This design was run with a modified .lib file in place of the original IHP SG13G2 PDK's. Gate delays, capacitances and power were changed (see the excerpt below), so these are not the results of the original IHP SG13G2. The PDK's .lef, .gds and wire RC files are unchanged.

$ cat config.mk
export PLATFORM = ihp-sg13g2
export DESIGN_NAME = regfile_mp
export DESIGN_NICKNAME = d
export VERILOG_FILES = /design/src/rtl/lc_pkg.sv /design/src/rtl/regfile_wr_arb.sv /design/src/rtl/regfile_mp.sv
export SDC_FILE = /design/constraint.sdc
export NUM_CORES = 1
export LEC_CHECK = 0
export BUFFER_PORTS_ARGS = -buffer_cell sg13g2_buf_1
export CELL_PAD_IN_SITES_DETAIL_PLACEMENT = 1
export CELL_PAD_IN_SITES_GLOBAL_PLACEMENT = 2
export CORE_MARGIN = 30
export CORE_UTILIZATION = 36
export DETAILED_ROUTE_END_ITERATION = 10
export LIB_FILES = /design/modified/sg13g2_stdcell_typ_1p20V_25C.lib
export MAX_ROUTING_LAYER = Metal4
export PLACE_DENSITY_LB_ADDON = 0.05
export SETUP_SLACK_MARGIN = 0.02
export SYNTH_ARGS = -nofsm -noshare
export SYNTH_HDL_FRONTEND = slang
export SYNTH_SLANG_ARGS = --single-unit
$ cat constraint.sdc
create_clock -name clk -period 1.7 [get_ports clk]
set_input_delay 0.34 -clock clk [delete_from_list [all_inputs] [get_ports clk]]
set_output_delay 0.34 -clock clk [all_outputs]
set_load 0.03 [all_outputs]
$ cat src/rtl/lc_pkg.sv
// Shared datapath types for the CPU register file and decoder.
// Provides word_t, reg_addr_t, default sizes and the REG_ZERO address.
package lc_pkg;

    localparam int WORD_W_DEF   = 16;
    localparam int NUM_REGS_DEF = 8;
    localparam int REG_AW       = $clog2(NUM_REGS_DEF);

    typedef logic [WORD_W_DEF-1:0] word_t;
    typedef logic [REG_AW-1:0]     reg_addr_t;

    localparam reg_addr_t REG_ZERO = '0;

endpackage

$ cat src/rtl/regfile_wr_arb.sv
// Per-register write select: resolves which write port wins each register.
// Ports: wr_en/wr_addr/wr_data in; reg_we (per reg), reg_wdata (packed) out.
module regfile_wr_arb
    import lc_pkg::*;
#(
    parameter int WORD_W   = WORD_W_DEF,
    parameter int NUM_REGS = NUM_REGS_DEF,
    parameter int NUM_WR   = 2
) (
    input  logic [NUM_WR-1:0]          wr_en,
    input  logic [NUM_WR*$clog2(NUM_REGS)-1:0] wr_addr,
    input  logic [NUM_WR*WORD_W-1:0]   wr_data,
    output logic [NUM_REGS-1:0]        reg_we,
    output logic [NUM_REGS*WORD_W-1:0] reg_wdata
);

    localparam int AW = $clog2(NUM_REGS);

    // Ports scanned low to high so the highest active index wins.
    always_comb begin
        logic [AW-1:0] wa;
        wa        = '0;
        reg_we    = '0;
        reg_wdata = '0;
        for (int j = 0; j < NUM_WR; j++) begin
            wa = wr_addr[j*AW +: AW];
            if (wr_en[j]) begin
                reg_we[wa] = 1'b1;
                reg_wdata[wa*WORD_W +: WORD_W] = wr_data[j*WORD_W +: WORD_W];
            end
        end
        // r0 is hardwired to zero.
        reg_we[AW'(REG_ZERO)] = 1'b0;
    end

endmodule

$ cat src/rtl/regfile_mp.sv
// Multi-port register file with per-register busy scoreboard, r0 = 0.
// Ports: clk, rst (sync, active-low); NUM_RD read ports (rd_addr,
// rd_data, rd_busy); NUM_WR write ports (wr_en, wr_addr, wr_data);
// issue_en/issue_addr set busy, flush clears busy, any_busy = OR of busy.
// Define REGFILE_BYPASS_EN to forward same-cycle writes to read ports.
module regfile_mp
    import lc_pkg::*;
#(
    parameter int WORD_W   = WORD_W_DEF,
    parameter int NUM_REGS = NUM_REGS_DEF,
    parameter int NUM_RD   = 3,
    parameter int NUM_WR   = 2
) (
    input  logic                              clk,
    input  logic                              rst,
    input  logic [NUM_RD*$clog2(NUM_REGS)-1:0] rd_addr,
    output logic [NUM_RD*WORD_W-1:0]          rd_data,
    output logic [NUM_RD-1:0]                 rd_busy,
    input  logic [NUM_WR-1:0]                 wr_en,
    input  logic [NUM_WR*$clog2(NUM_REGS)-1:0] wr_addr,
    input  logic [NUM_WR*WORD_W-1:0]          wr_data,
    input  logic                              issue_en,
    input  logic [$clog2(NUM_REGS)-1:0]       issue_addr,
    input  logic                              flush,
    output logic                              any_busy
);

    localparam int AW = $clog2(NUM_REGS);

    logic [WORD_W-1:0]          regs [NUM_REGS];
    logic [NUM_REGS-1:0]        busy;
    logic [NUM_REGS-1:0]        busy_nxt;
    logic [NUM_REGS-1:0]        reg_we;
    logic [NUM_REGS*WORD_W-1:0] reg_wdata;

    regfile_wr_arb #(
        .WORD_W   (WORD_W),
        .NUM_REGS (NUM_REGS),
        .NUM_WR   (NUM_WR)
    ) u_arb (
        .wr_en     (wr_en),
        .wr_addr   (wr_addr),
        .wr_data   (wr_data),
        .reg_we    (reg_we),
        .reg_wdata (reg_wdata)
    );

    // Flush, then writeback clears, then issue sets (new producer wins).
    always_comb begin
        busy_nxt = busy;
        if (flush)
            busy_nxt = '0;
        busy_nxt = busy_nxt & ~reg_we;
        if (issue_en)
            busy_nxt[issue_addr] = 1'b1;
        busy_nxt[AW'(REG_ZERO)] = 1'b0;
    end

    always_ff @(posedge clk) begin
        if (!rst) begin
            for (int r = 0; r < NUM_REGS; r++)
                regs[r] <= '0;
            busy <= '0;
        end else begin
            for (int r = 0; r < NUM_REGS; r++)
                if (reg_we[r])
                    regs[r] <= reg_wdata[r*WORD_W +: WORD_W];
            busy <= busy_nxt;
        end
    end

    always_comb begin
        logic [AW-1:0]     ra;
        logic [WORD_W-1:0] rdv;
        logic              rbv;
        ra      = '0;
        rdv     = '0;
        rbv     = 1'b0;
        rd_data = '0;
        rd_busy = '0;
        for (int i = 0; i < NUM_RD; i++) begin
            ra  = rd_addr[i*AW +: AW];
            rdv = regs[ra];
            rbv = busy[ra];
`ifdef REGFILE_BYPASS_EN
            // reg_we[0] is never set, so r0 is never forwarded.
            if (reg_we[ra]) begin
                rdv = reg_wdata[ra*WORD_W +: WORD_W];
                rbv = issue_en && (issue_addr == ra);
            end
`endif
            rd_data[i*WORD_W +: WORD_W] = rdv;
            rd_busy[i] = rbv;
        end
    end

    assign any_busy = |busy;

endmodule
$ cat ihp-sg13g2_excerpts/config.mk
# Some lines of ihp-sg13g2/config.mk
# A value set with ?= is a default, which the design's own settings replace.
export DONT_USE_CELLS += \
sg13g2_lgcp_1 \
sg13g2_sighold \
sg13g2_slgcp_1 \
sg13g2_dfrbp_2
export IO_PLACER_V ?= Metal2
export IO_PLACER_H ?= Metal3
export CORE_MARGIN ?= 17.5
export PLACE_DENSITY ?= 0.65
export MIN_ROUTING_LAYER    ?= Metal2
export MAX_ROUTING_LAYER    ?= Metal5
$ cat ihp-sg13g2_excerpts/tech.lef
# Some lines of ihp-sg13g2/lef/sg13g2_tech.lef
LAYER Metal1
  TYPE ROUTING ;
  DIRECTION HORIZONTAL ;
  PITCH 0.42 ;
  WIDTH 0.16 ;
END Metal1
LAYER Metal2
  TYPE ROUTING ;
  DIRECTION VERTICAL ;
  PITCH 0.48 ;
  WIDTH 0.20 ;
END Metal2
LAYER Metal3
  TYPE ROUTING ;
  DIRECTION HORIZONTAL ;
  PITCH 0.42 ;
  WIDTH 0.20 ;
END Metal3
LAYER Metal4
  TYPE ROUTING ;
  DIRECTION VERTICAL ;
  PITCH 0.48 ;
  WIDTH 0.20 ;
END Metal4
LAYER Metal5
  TYPE ROUTING ;
  DIRECTION HORIZONTAL ;
  PITCH 0.42 ;
  WIDTH 0.20 ;
END Metal5
# Some lines of ihp-sg13g2/lef/sg13g2_stdcell.lef
SITE CoreSite
  CLASS CORE ;
  SIZE 0.48 BY 3.78 ;
END CoreSite
$ cat ihp-sg13g2_excerpts/setRC.tcl
# Some lines of ihp-sg13g2/setRC.tcl
# Resistance in kohm and capacitance in pF, per um of wire. Final timing uses extracted values instead.
set_layer_rc -layer Metal2 -resistance 2.53519E-03 -capacitance 1.69121E-04
set_layer_rc -layer Metal3 -resistance 1.54329E-03 -capacitance 1.82832E-04
set_layer_rc -layer Metal4 -resistance 6.31424E-04 -capacitance 1.66454E-04
set_layer_rc -layer Metal5 -resistance 6.84051E-04 -capacitance 8.57431E-05
set_wire_rc -signal -resistance 2.07259E-03 -capacitance 1.73072E-04
set_wire_rc -clock -resistance 2.48603E-03 -capacitance 1.44812E-04
$ cat ihp-sg13g2_excerpts/modified/cells.lib
/* Modified .lib (not the original IHP SG13G2 values) */
/* Excerpt of the modified library that the flow read. It holds, for a selection of cell families,
   the type with the most total area after synthesis. It also covers part of the worst setup path
   after layout. Some of that path's arcs have their delay table, with only the index points near
   the path's slews and loads. Of an arc's conditions, only those that set its delay on the path are
   kept. Further tables are examples, with their first few index points only. Other cells,
   attributes and tables are omitted. */
/* /design/modified/sg13g2_stdcell_typ_1p20V_25C.lib (modified) */
library (sg13g2_stdcell_typ_1p20V_25C) {
  delay_model : table_lookup;
  capacitive_load_unit (1,pf);
  leakage_power_unit : "1pW";
  time_unit : "1ns";
  voltage_unit : "1V";
  input_threshold_pct_fall : 50;
  input_threshold_pct_rise : 50;
  nom_voltage : 1.2;
  output_threshold_pct_fall : 50;
  output_threshold_pct_rise : 50;
  slew_lower_threshold_pct_fall : 20;
  slew_lower_threshold_pct_rise : 20;
  slew_upper_threshold_pct_fall : 80;
  slew_upper_threshold_pct_rise : 80;
  power_lut_template (POWER_7x7ds1) {
    variable_1 : input_transition_time;
    variable_2 : total_output_net_capacitance;
  }
  lu_table_template (TIMING_DELAY_7x7ds1) {
    variable_1 : input_net_transition;
    variable_2 : total_output_net_capacitance;
  }
  power_lut_template (passive_POWER_7x1ds1) {
    variable_1 : input_transition_time;
  }
  cell (sg13g2_a21oi_1) {
    area : 9.072;
    cell_leakage_power : 42.3565;
    pin (Y) {
      direction : "output";
      function : "!((A1*A2)+B1)";
      timing () {
        related_pin : "A1";
        timing_sense : negative_unate;
        timing_type : combinational;
        cell_rise (TIMING_DELAY_7x7ds1) {
          index_1 ("0.0186, 0.0966");
          index_2 ("0.001, 0.0234");
          values ( \
            "0.0473793, 0.18049", \
            "0.0733743, 0.213274" \
          );
        }
      }
      internal_power () {
        related_pin : "B1";
        rise_power (POWER_7x7ds1) {
          index_1 ("0.0186, 0.0966");
          index_2 ("0.001, 0.0234, 0.039");
          values ( \
            "0.00178587, 0.00214219, 0.00210932", \
            "0.00173854, 0.00194401, 0.00198226" \
          );
        }
      }
    }
    pin (A1) {
      direction : "input";
      capacitance : 0.00268239;
    }
    pin (A2) {
      direction : "input";
      capacitance : 0.00271405;
    }
    pin (B1) {
      direction : "input";
      capacitance : 0.00256168;
    }
  }
  cell (sg13g2_and3_1) {
    area : 12.7008;
    cell_leakage_power : 68.9311;
    pin (X) {
      direction : "output";
      function : "(A*B*C)";
      timing () {
        related_pin : "A";
        timing_sense : positive_unate;
        timing_type : combinational;
        cell_rise (TIMING_DELAY_7x7ds1) {
          index_1 ("0.0186, 0.0966, 0.174");
          index_2 ("0.001, 0.0234, 0.039");
          values ( \
            "0.0997894, 0.183714, 0.232513", \
            "0.135087, 0.219578, 0.268697", \
            "0.160782, 0.246977, 0.29612" \
          );
        }
      }
    }
    pin (A) {
      direction : "input";
      capacitance : 0.00311894;
    }
    pin (B) {
      direction : "input";
      capacitance : 0.00309272;
    }
    pin (C) {
      direction : "input";
      capacitance : 0.00310265;
    }
  }
  cell (sg13g2_buf_8) {
    area : 23.5872;
    cell_leakage_power : 318.637;
    pin (X) {
      direction : "output";
      function : "A";
      timing () {
        related_pin : "A";
        timing_sense : positive_unate;
        timing_type : combinational;
        cell_rise (TIMING_DELAY_7x7ds1) {
          index_1 ("0.174, 0.3294");
          index_2 ("0.001, 0.1872");
          values ( \
            "0.209349, 0.343833", \
            "0.272304, 0.414688" \
          );
        }
      }
    }
    pin (A) {
      direction : "input";
      capacitance : 0.0093367;
    }
  }
  cell (sg13g2_dfrbpq_1) {
    area : 48.9888;
    cell_leakage_power : 393.097;
    pin (Q) {
      direction : "output";
      function : "IQ";
    }
    pin (CLK) {
      direction : "input";
      capacitance : 0.00340671;
      internal_power () {
        rise_power (passive_POWER_7x1ds1) {
          index_1 ("0.0186, 0.0966, 0.174");
          values ( \
            "0.0111573, 0.0107671, 0.0107938" \
          );
        }
      }
    }
    pin (D) {
      direction : "input";
      capacitance : 0.00174613;
    }
    pin (RESET_B) {
      direction : "input";
      capacitance : 0.00625659;
    }
    ff (IQ,IQN) {
      clear : "RESET_B'";
      clocked_on : "CLK";
      next_state : "D";
    }
  }
  cell (sg13g2_dfrbpq_2) {
    area : 50.8032;
    pin (Q) {
      direction : "output";
      function : "IQ";
      timing () {
        related_pin : "CLK";
        timing_sense : non_unate;
        timing_type : rising_edge;
        cell_rise (TIMING_DELAY_7x7ds1) {
          index_1 ("0.0186, 0.0966");
          index_2 ("0.001, 0.0468, 0.078");
          values ( \
            "0.211024, 0.301449, 0.356333", \
            "0.258335, 0.348749, 0.403592" \
          );
        }
      }
    }
    pin (CLK) {
      direction : "input";
      capacitance : 0.00341824;
    }
    pin (D) {
      direction : "input";
      capacitance : 0.00175063;
    }
    pin (RESET_B) {
      direction : "input";
      capacitance : 0.00631079;
    }
    ff (IQ,IQN) {
      clear : "RESET_B'";
      clocked_on : "CLK";
      next_state : "D";
    }
  }
  cell (sg13g2_inv_1) {
    area : 5.4432;
    cell_leakage_power : 42.8422;
    pin (Y) {
      direction : "output";
      function : "!(A)";
      timing () {
        related_pin : "A";
        timing_sense : negative_unate;
        timing_type : combinational;
        cell_rise (TIMING_DELAY_7x7ds1) {
          index_1 ("0.0186, 0.0966");
          index_2 ("0.001, 0.0234");
          values ( \
            "0.0207703, 0.0857459", \
            "0.0402317, 0.128653" \
          );
        }
      }
    }
    pin (A) {
      direction : "input";
      capacitance : 0.00344094;
    }
  }
  cell (sg13g2_mux4_1) {
    area : 38.1024;
    cell_leakage_power : 185.99;
    pin (X) {
      direction : "output";
      function : "(A0*(!S0*!S1))+(A1*(S0*!S1))+(A2*(!S0*S1))+(A3*(S0*S1))";
      timing () {
        related_pin : "A3";
        timing_sense : positive_unate;
        timing_type : combinational;
        cell_rise (TIMING_DELAY_7x7ds1) {
          index_1 ("0.0186, 0.0966");
          index_2 ("0.001, 0.0234");
          values ( \
            "0.238093, 0.376388", \
            "0.299285, 0.437881" \
          );
        }
      }
      internal_power () {
        related_pin : "S1";
        rise_power (POWER_7x7ds1) {
          index_1 ("0.0186, 0.0966");
          index_2 ("0.001, 0.0234, 0.039");
          values ( \
            "0.00780829, 0.00812245, 0.00817044", \
            "0.00811636, 0.00849688, 0.00852187" \
          );
        }
      }
    }
    pin (A0) {
      direction : "input";
      capacitance : 0.00325541;
    }
    pin (A1) {
      direction : "input";
      capacitance : 0.0032289;
    }
    pin (A2) {
      direction : "input";
      capacitance : 0.00325383;
    }
    pin (A3) {
      direction : "input";
      capacitance : 0.00332609;
    }
    pin (S0) {
      direction : "input";
      capacitance : 0.00965107;
    }
    pin (S1) {
      direction : "input";
      capacitance : 0.00587112;
    }
  }
  cell (sg13g2_nand2_2) {
    area : 10.8864;
    pin (Y) {
      direction : "output";
      function : "!(A*B)";
      timing () {
        related_pin : "A";
        timing_sense : negative_unate;
        timing_type : combinational;
        cell_fall (TIMING_DELAY_7x7ds1) {
          index_1 ("0.0186, 0.0966");
          index_2 ("0.001, 0.0468");
          values ( \
            "0.0358091, 0.165748", \
            "0.0627768, 0.219152" \
          );
        }
      }
    }
    pin (A) {
      direction : "input";
      capacitance : 0.0055357;
    }
    pin (B) {
      direction : "input";
      capacitance : 0.005656;
    }
  }
  cell (sg13g2_nand3_1) {
    area : 9.072;
    cell_leakage_power : 33.1302;
    pin (Y) {
      direction : "output";
      function : "!(A*B*C)";
    }
    pin (A) {
      direction : "input";
      capacitance : 0.00285097;
    }
    pin (B) {
      direction : "input";
      capacitance : 0.0029794;
    }
    pin (C) {
      direction : "input";
      capacitance : 0.00294938;
    }
  }
  cell (sg13g2_nor3_1) {
    area : 9.072;
    cell_leakage_power : 66.5589;
    pin (Y) {
      direction : "output";
      function : "!(A+B+C)";
      timing () {
        related_pin : "A";
        timing_sense : negative_unate;
        timing_type : combinational;
        cell_rise (TIMING_DELAY_7x7ds1) {
          index_1 ("0.0186, 0.0966, 0.174");
          index_2 ("0.001, 0.0234, 0.039");
          values ( \
            "0.111312, 0.399623, 0.597606", \
            "0.148393, 0.439327, 0.63793", \
            "0.170913, 0.47079, 0.669704" \
          );
        }
      }
    }
    pin (A) {
      direction : "input";
      capacitance : 0.00325186;
    }
    pin (B) {
      direction : "input";
      capacitance : 0.00326404;
    }
    pin (C) {
      direction : "input";
      capacitance : 0.00313066;
    }
  }
  cell (sg13g2_o21ai_1) {
    area : 9.072;
    cell_leakage_power : 48.1232;
    pin (Y) {
      direction : "output";
      function : "!((A1+A2)*B1)";
      timing () {
        related_pin : "B1";
        timing_sense : negative_unate;
        timing_type : combinational;
        when : "(!A1 * A2)";
        cell_rise (TIMING_DELAY_7x7ds1) {
          index_1 ("0.0186, 0.0966, 0.174");
          index_2 ("0.001, 0.0234, 0.039, 0.0648");
          values ( \
            "0.0262113, 0.103863, 0.156151, 0.242507", \
            "0.049992, 0.147256, 0.200681, 0.287231", \
            "0.0625123, 0.18345, 0.241251, 0.329751" \
          );
        }
      }
    }
    pin (A1) {
      direction : "input";
      capacitance : 0.00445045;
    }
    pin (A2) {
      direction : "input";
      capacitance : 0.00440959;
    }
    pin (B1) {
      direction : "input";
      capacitance : 0.00423671;
    }
  }
  cell (sg13g2_or2_1) {
    area : 9.072;
    cell_leakage_power : 58.5964;
    pin (X) {
      direction : "output";
      function : "(A+B)";
      timing () {
        related_pin : "A";
        timing_sense : positive_unate;
        timing_type : combinational;
        cell_rise (TIMING_DELAY_7x7ds1) {
          index_1 ("0.0186, 0.0966");
          index_2 ("0.001, 0.0234");
          values ( \
            "0.0653854, 0.141916", \
            "0.108495, 0.185632" \
          );
        }
      }
    }
    pin (A) {
      direction : "input";
      capacitance : 0.0021725;
    }
    pin (B) {
      direction : "input";
      capacitance : 0.00202147;
    }
  }
  cell (sg13g2_tiehi) {
    area : 7.2576;
    cell_leakage_power : 33.6783;
    pin (L_HI) {
      direction : "output";
      function : "1";
    }
  }
}
The following results are with the modified .lib, not the original.
-- Cells and area after synthesis, for the excerpt's cell types
- cells by type (cell ; count ; area (µm²)):
    dfrbpq_1 ; 119 ; 5829.7
    mux4_1 ; 51 ; 1943.2
    a21oi_1 ; 189 ; 1714.6
    o21ai_1 ; 169 ; 1533.2
    nor3_1 ; 64 ; 580.6
    nand3_1 ; 54 ; 489.9
    buf_8 ; 20 ; 471.7
    inv_1 ; 52 ; 283.0
    and3_1 ; 16 ; 203.2
    or2_1 ; 3 ; 27.2
    nand2_2 ; 2 ; 21.8
    tiehi ; 1 ; 7.3
    other types (17) ; 319 ; 3680.7
    total ; 1059 ; 16786.1

-- Slew, load and delay along the final worst setup path
Loads are pin plus wire capacitance. Wire resistance can move a delay away from a plain table lookup.
- kind: register to output
- launch clock arrival: 0.7605 ns
- arcs (cell ; timing arc ; edge in and out ; wire delay to the input (ns) ; input transition (ns) ; fanout ; output load (pF) ; arc delay (ns) ; output arrival (ns)):
    dfrbpq_2 ; CLK to Q ; rise to rise ; 0.0000 ; 0.0468 ; 4 ; 0.0289 ; 0.2827 ; 1.0431
    mux4_1 ; A3 to X ; rise to rise ; 0.0009 ; 0.0879 ; 1 ; 0.0070 ; 0.3298 ; 1.3738
    nand2_2 ; A to Y ; rise to fall ; 0.0001 ; 0.0856 ; 1 ; 0.0052 ; 0.0730 ; 1.4469
    o21ai_1 ; B1 to Y ; fall to rise ; 0.0000 ; 0.0512 ; 1 ; 0.0256 ; 0.1291 ; 1.5761
    buf_8 ; A to X ; rise to rise ; 0.0009 ; 0.2772 ; 1 ; 0.0404 ; 0.2804 ; 1.8574
- arrival time: 1.8585 ns
- data required time: 1.3600 ns
- setup slack: -0.4985 ns

The following results are with the modified .lib, not the original.
==> results.tsv <==
stage	metric	value	unit
floorplan	taps	0	
worst_setup_path	critPathSlowestCell	mux4_1	
sta	tightestPinTransition	0.559	ns
worst_setup_path	crit_family	multiplexers	
run	drv_cap	0	
routing	finalWirelength	57.6	mm
sta	max_slew_margin	77.7	%
layout	final_cells	1501	
global_route	grt_pass1_wl	83.6	mm
synth	synth_ff_type	dfrbpq_1	
routing	first_pass_iters	4	
worst_setup_path	path_max_fanout	4	
worst_setup_path	crit_path_start	regs[7][5]	
floorplan	die_w	276	um
worst_setup_path	cp_num_buf_inv	1	
clocking	clkTransAtPathRegs	0.05	ns
sta	clock_skew	0	ns
synth	synth_commonest_cells	a21oi_1 (189), o21ai_1 (169), dfrbpq_1 (119)	
sta	worst_slack	-0.499	ns
worst_setup_path	crit_required	1.36	ns
status	outcome	complete, but fails checks	
global_route	first_global_vias	10200	
sta	fin_crit_sh	129	%
floorplan	fp-row-count	57	
synth	yosys.area.top_type_share	34.7	%
synth	syn_area	16800	sq um
layout	final_util	51.4	%
worst_hold_path	hold_class	in -> reg	
sta	drv_slew	0	
routing	routed_via_density	6.30	
synth	synth-seq-cells	119	
synth	synth.most_common_cell	a21oi_1	
placement	dp_cells	1398	
clocking	tritoncts	done	
clocking	cts_buffer_depth	3	
synth	ys_seq_area_share	34.7	%
global_route	antenna_found_initial	0	
global_route	grt-ovfl-total	0	
worst_hold_path	holdCritStartpoint	wr_data[14]	
layout	drive_gt1_share	30.8	%
synth	yosys_warnings	1	
synth	synth_top_area_cell	dfrbpq_1	
power_and_ir_drop	p_leak	834	nW
synth	ys_types	29	
worst_setup_path	r2r-start	regs[3][4]	
power_and_ir_drop	power_density	399	nW/um^2
worst_setup_path	endpoint_kind	output port	
floorplan	die_y	276	um
clocking	h-tree-depth	5	
sta	fmax	455	MHz
placement	place_congestion	0.610	
clocking	clk_latency	0.77	ns
power_and_ir_drop	ir_drop	7.93	mV
sta	rsz0062_at_grt	true	
worst_setup_path	cp_cell_sequence	mux4_1 > nand2_2 > o21ai_1 > buf_8	
clocking	cts.sinks	119	
worst_setup_path	slowest_delay	0.33	ns
sta	drv_fanout	1	
layout	final_nets	1550	
global_route	track_usage	13.6	%
worst_setup_path	arrival	1.86	ns
clocking	cts_made_buffers	49	
worst_setup_path	cp-start-kind	flop	
routing	vias	9459	
placement	hpwlAfterDp	46.5	mm
synth	synth_area_leaders	dfrbpq_1 (35%), mux4_1 (12%), a21oi_1 (10%)	
routing	drt_iter0_markers	516	
routing	wl_per_cell	38.4	um
clocking	root_buffer	buf_8	
sta	report.final.setup_viol	52	
status	violations	max-fanout violations, negative setup slack	
floorplan	start_util	36.2	%
floorplan	die_area	76100	sq um
sta	post-route-min-period	2.20	ns
layout	antenna_cells	0	
worst_setup_path	path_class	reg -> out	
layout	area_growth	42.2	%
global_route	grt_max_degree	17	
routing	ant_nets	0	
synth	syn_inst	1059	
placement	port_buffers	107	
floorplan	fp.coreArea	46400	sq um
sta	final_hold_viol_count	0	
synth	syn_area_per_cell	15.9	sq um
routing	drc	0	
floorplan	ios	108	
==> layout make-up <==
class	instances	area [sq um]
clock inverters	9	49.0
clock buffers	49	1500
multi-input cells	747	9300
flip-flops and latches	119	6010
fillers	3074	22600
repair buffers	406	5850
inverters	52	288
tie cells	119	864
==> state kept, by name, summed over array words and instances, names as in the netlist <==
| name | count |
|---|---|
| regs | 112 |
| busy | 7 |
==> per-stage QoR <==
stage	TNS (ns)	instance area [sq um]	setup WS (ns)	total power [W]	hold slack, ns
2_1_floorplan	-0.000587	17900	-0.000294	0.00496	0.386
3_3_place_gp	-51.86	20500	-0.587	0.00547	0.424
3_5_place_dp	-54.23	20500	-0.600	0.00548	0.427
4_1_cts	-22.83	23700	-0.558	0.00952	0.0177
5_1_grt	-26.48	23900	-0.617	0.00982	0.0409
6_report	-20.50	23900	-0.499	0.00952	0.0508
==> repair_timing <==
action / in CTS / in global routing
pin swaps: 32 / 20
endpoints found under the setup margin: 52 / 52
gates resized for setup: 264 / 19
hold buffers: 17 / 0
setup buffers: 12 / 16
hold endpoints to repair: 19 / 0
==> where the power goes <==
part	total [W]	switching [W]	internal (W)
combinational	0.00154	0.000804	0.000731
sequential	0.00414	0.000127	0.00401
clock	0.00384	0.00133	0.00251
total	0.00952	0.00227	0.00725
==> path summary, 6_finish.rpt <==
kind                            depth (start not counted)  slack (ns)           to
worst max-delay path                                    4       -0.50  rd_data[37]
worst max register to register                          4        0.70   regs[3][4]
worst min register to register                          2        0.43   regs[7][9]
worst min-delay path                                    4        0.05  regs[3][14]
==> cell usage in the layout (no fill, tap or decap), types with 3 or more instances in the layout <==
cell type | netlist | final
a21oi_2 | 20 | 50
and3_1 | 16 | 16
nor2b_1 | 10 | 7
nand2_2 | 2 | 18
buf_16 | 2 | 20
dlygate4sd3_1 | 0 | 17
or2_1 | 3 | 3
buf_2 | 49 | 49
nand3_1 | 54 | 54
buf_4 | 15 | 49
a221oi_1 | 32 | 32
mux4_1 | 51 | 51
nand2b_1 | 4 | 4
nand2_1 | 27 | 11
nor2_1 | 19 | 19
a22oi_1 | 20 | 20
buf_8 | 20 | 165
tiehi | 1 | 119
inv_1 | 52 | 58
dfrbpq_1 | 119 | 20
mux2_1 | 51 | 51
inv_2 | 0 | 3
nor3_1 | 64 | 63
o21ai_1 | 169 | 169
dfrbpq_2 | 0 | 99
a21oi_1 | 189 | 159
buf_1 | 54 | 155
nand4_1 | 9 | 9
nor2b_2 | 0 | 3
==> logic make-up after synthesis <==
| family | Yosys count | share of synthesized area [%] |
|---|---|---|
| AO/OA/AOI/OAI | 430 | 25.1 |
| buffers and inverters | 192 | 11.3 |
| flip-flops | 119 | 34.7 |
| multiplexers | 102 | 17.1 |
| other | 1 | 0.0432 |
| AND/OR/NAND/NOR | 215 | 11.7 |
==> worst reg2reg max path, stage by stage (launching register included) <==
cell	delay, ns
dfrbpq_2	0.31
buf_1	0.19
o21ai_1	0.06
and3_1	0.10
nor3_1	0.15
==> metal layers <==
metal   part of all wire [%]  GRT usage [%]  wire length (um)  vias to the layer above
Metal5                     0              -                 0                        -
Metal4                   3.0          0.455              1740                        0
Metal3                    45           16.2             26000                      217
Metal2                    52           23.6             29900                     4426
Metal1                     -              -                 -                     4816
(Power assumes the default switching activity.)
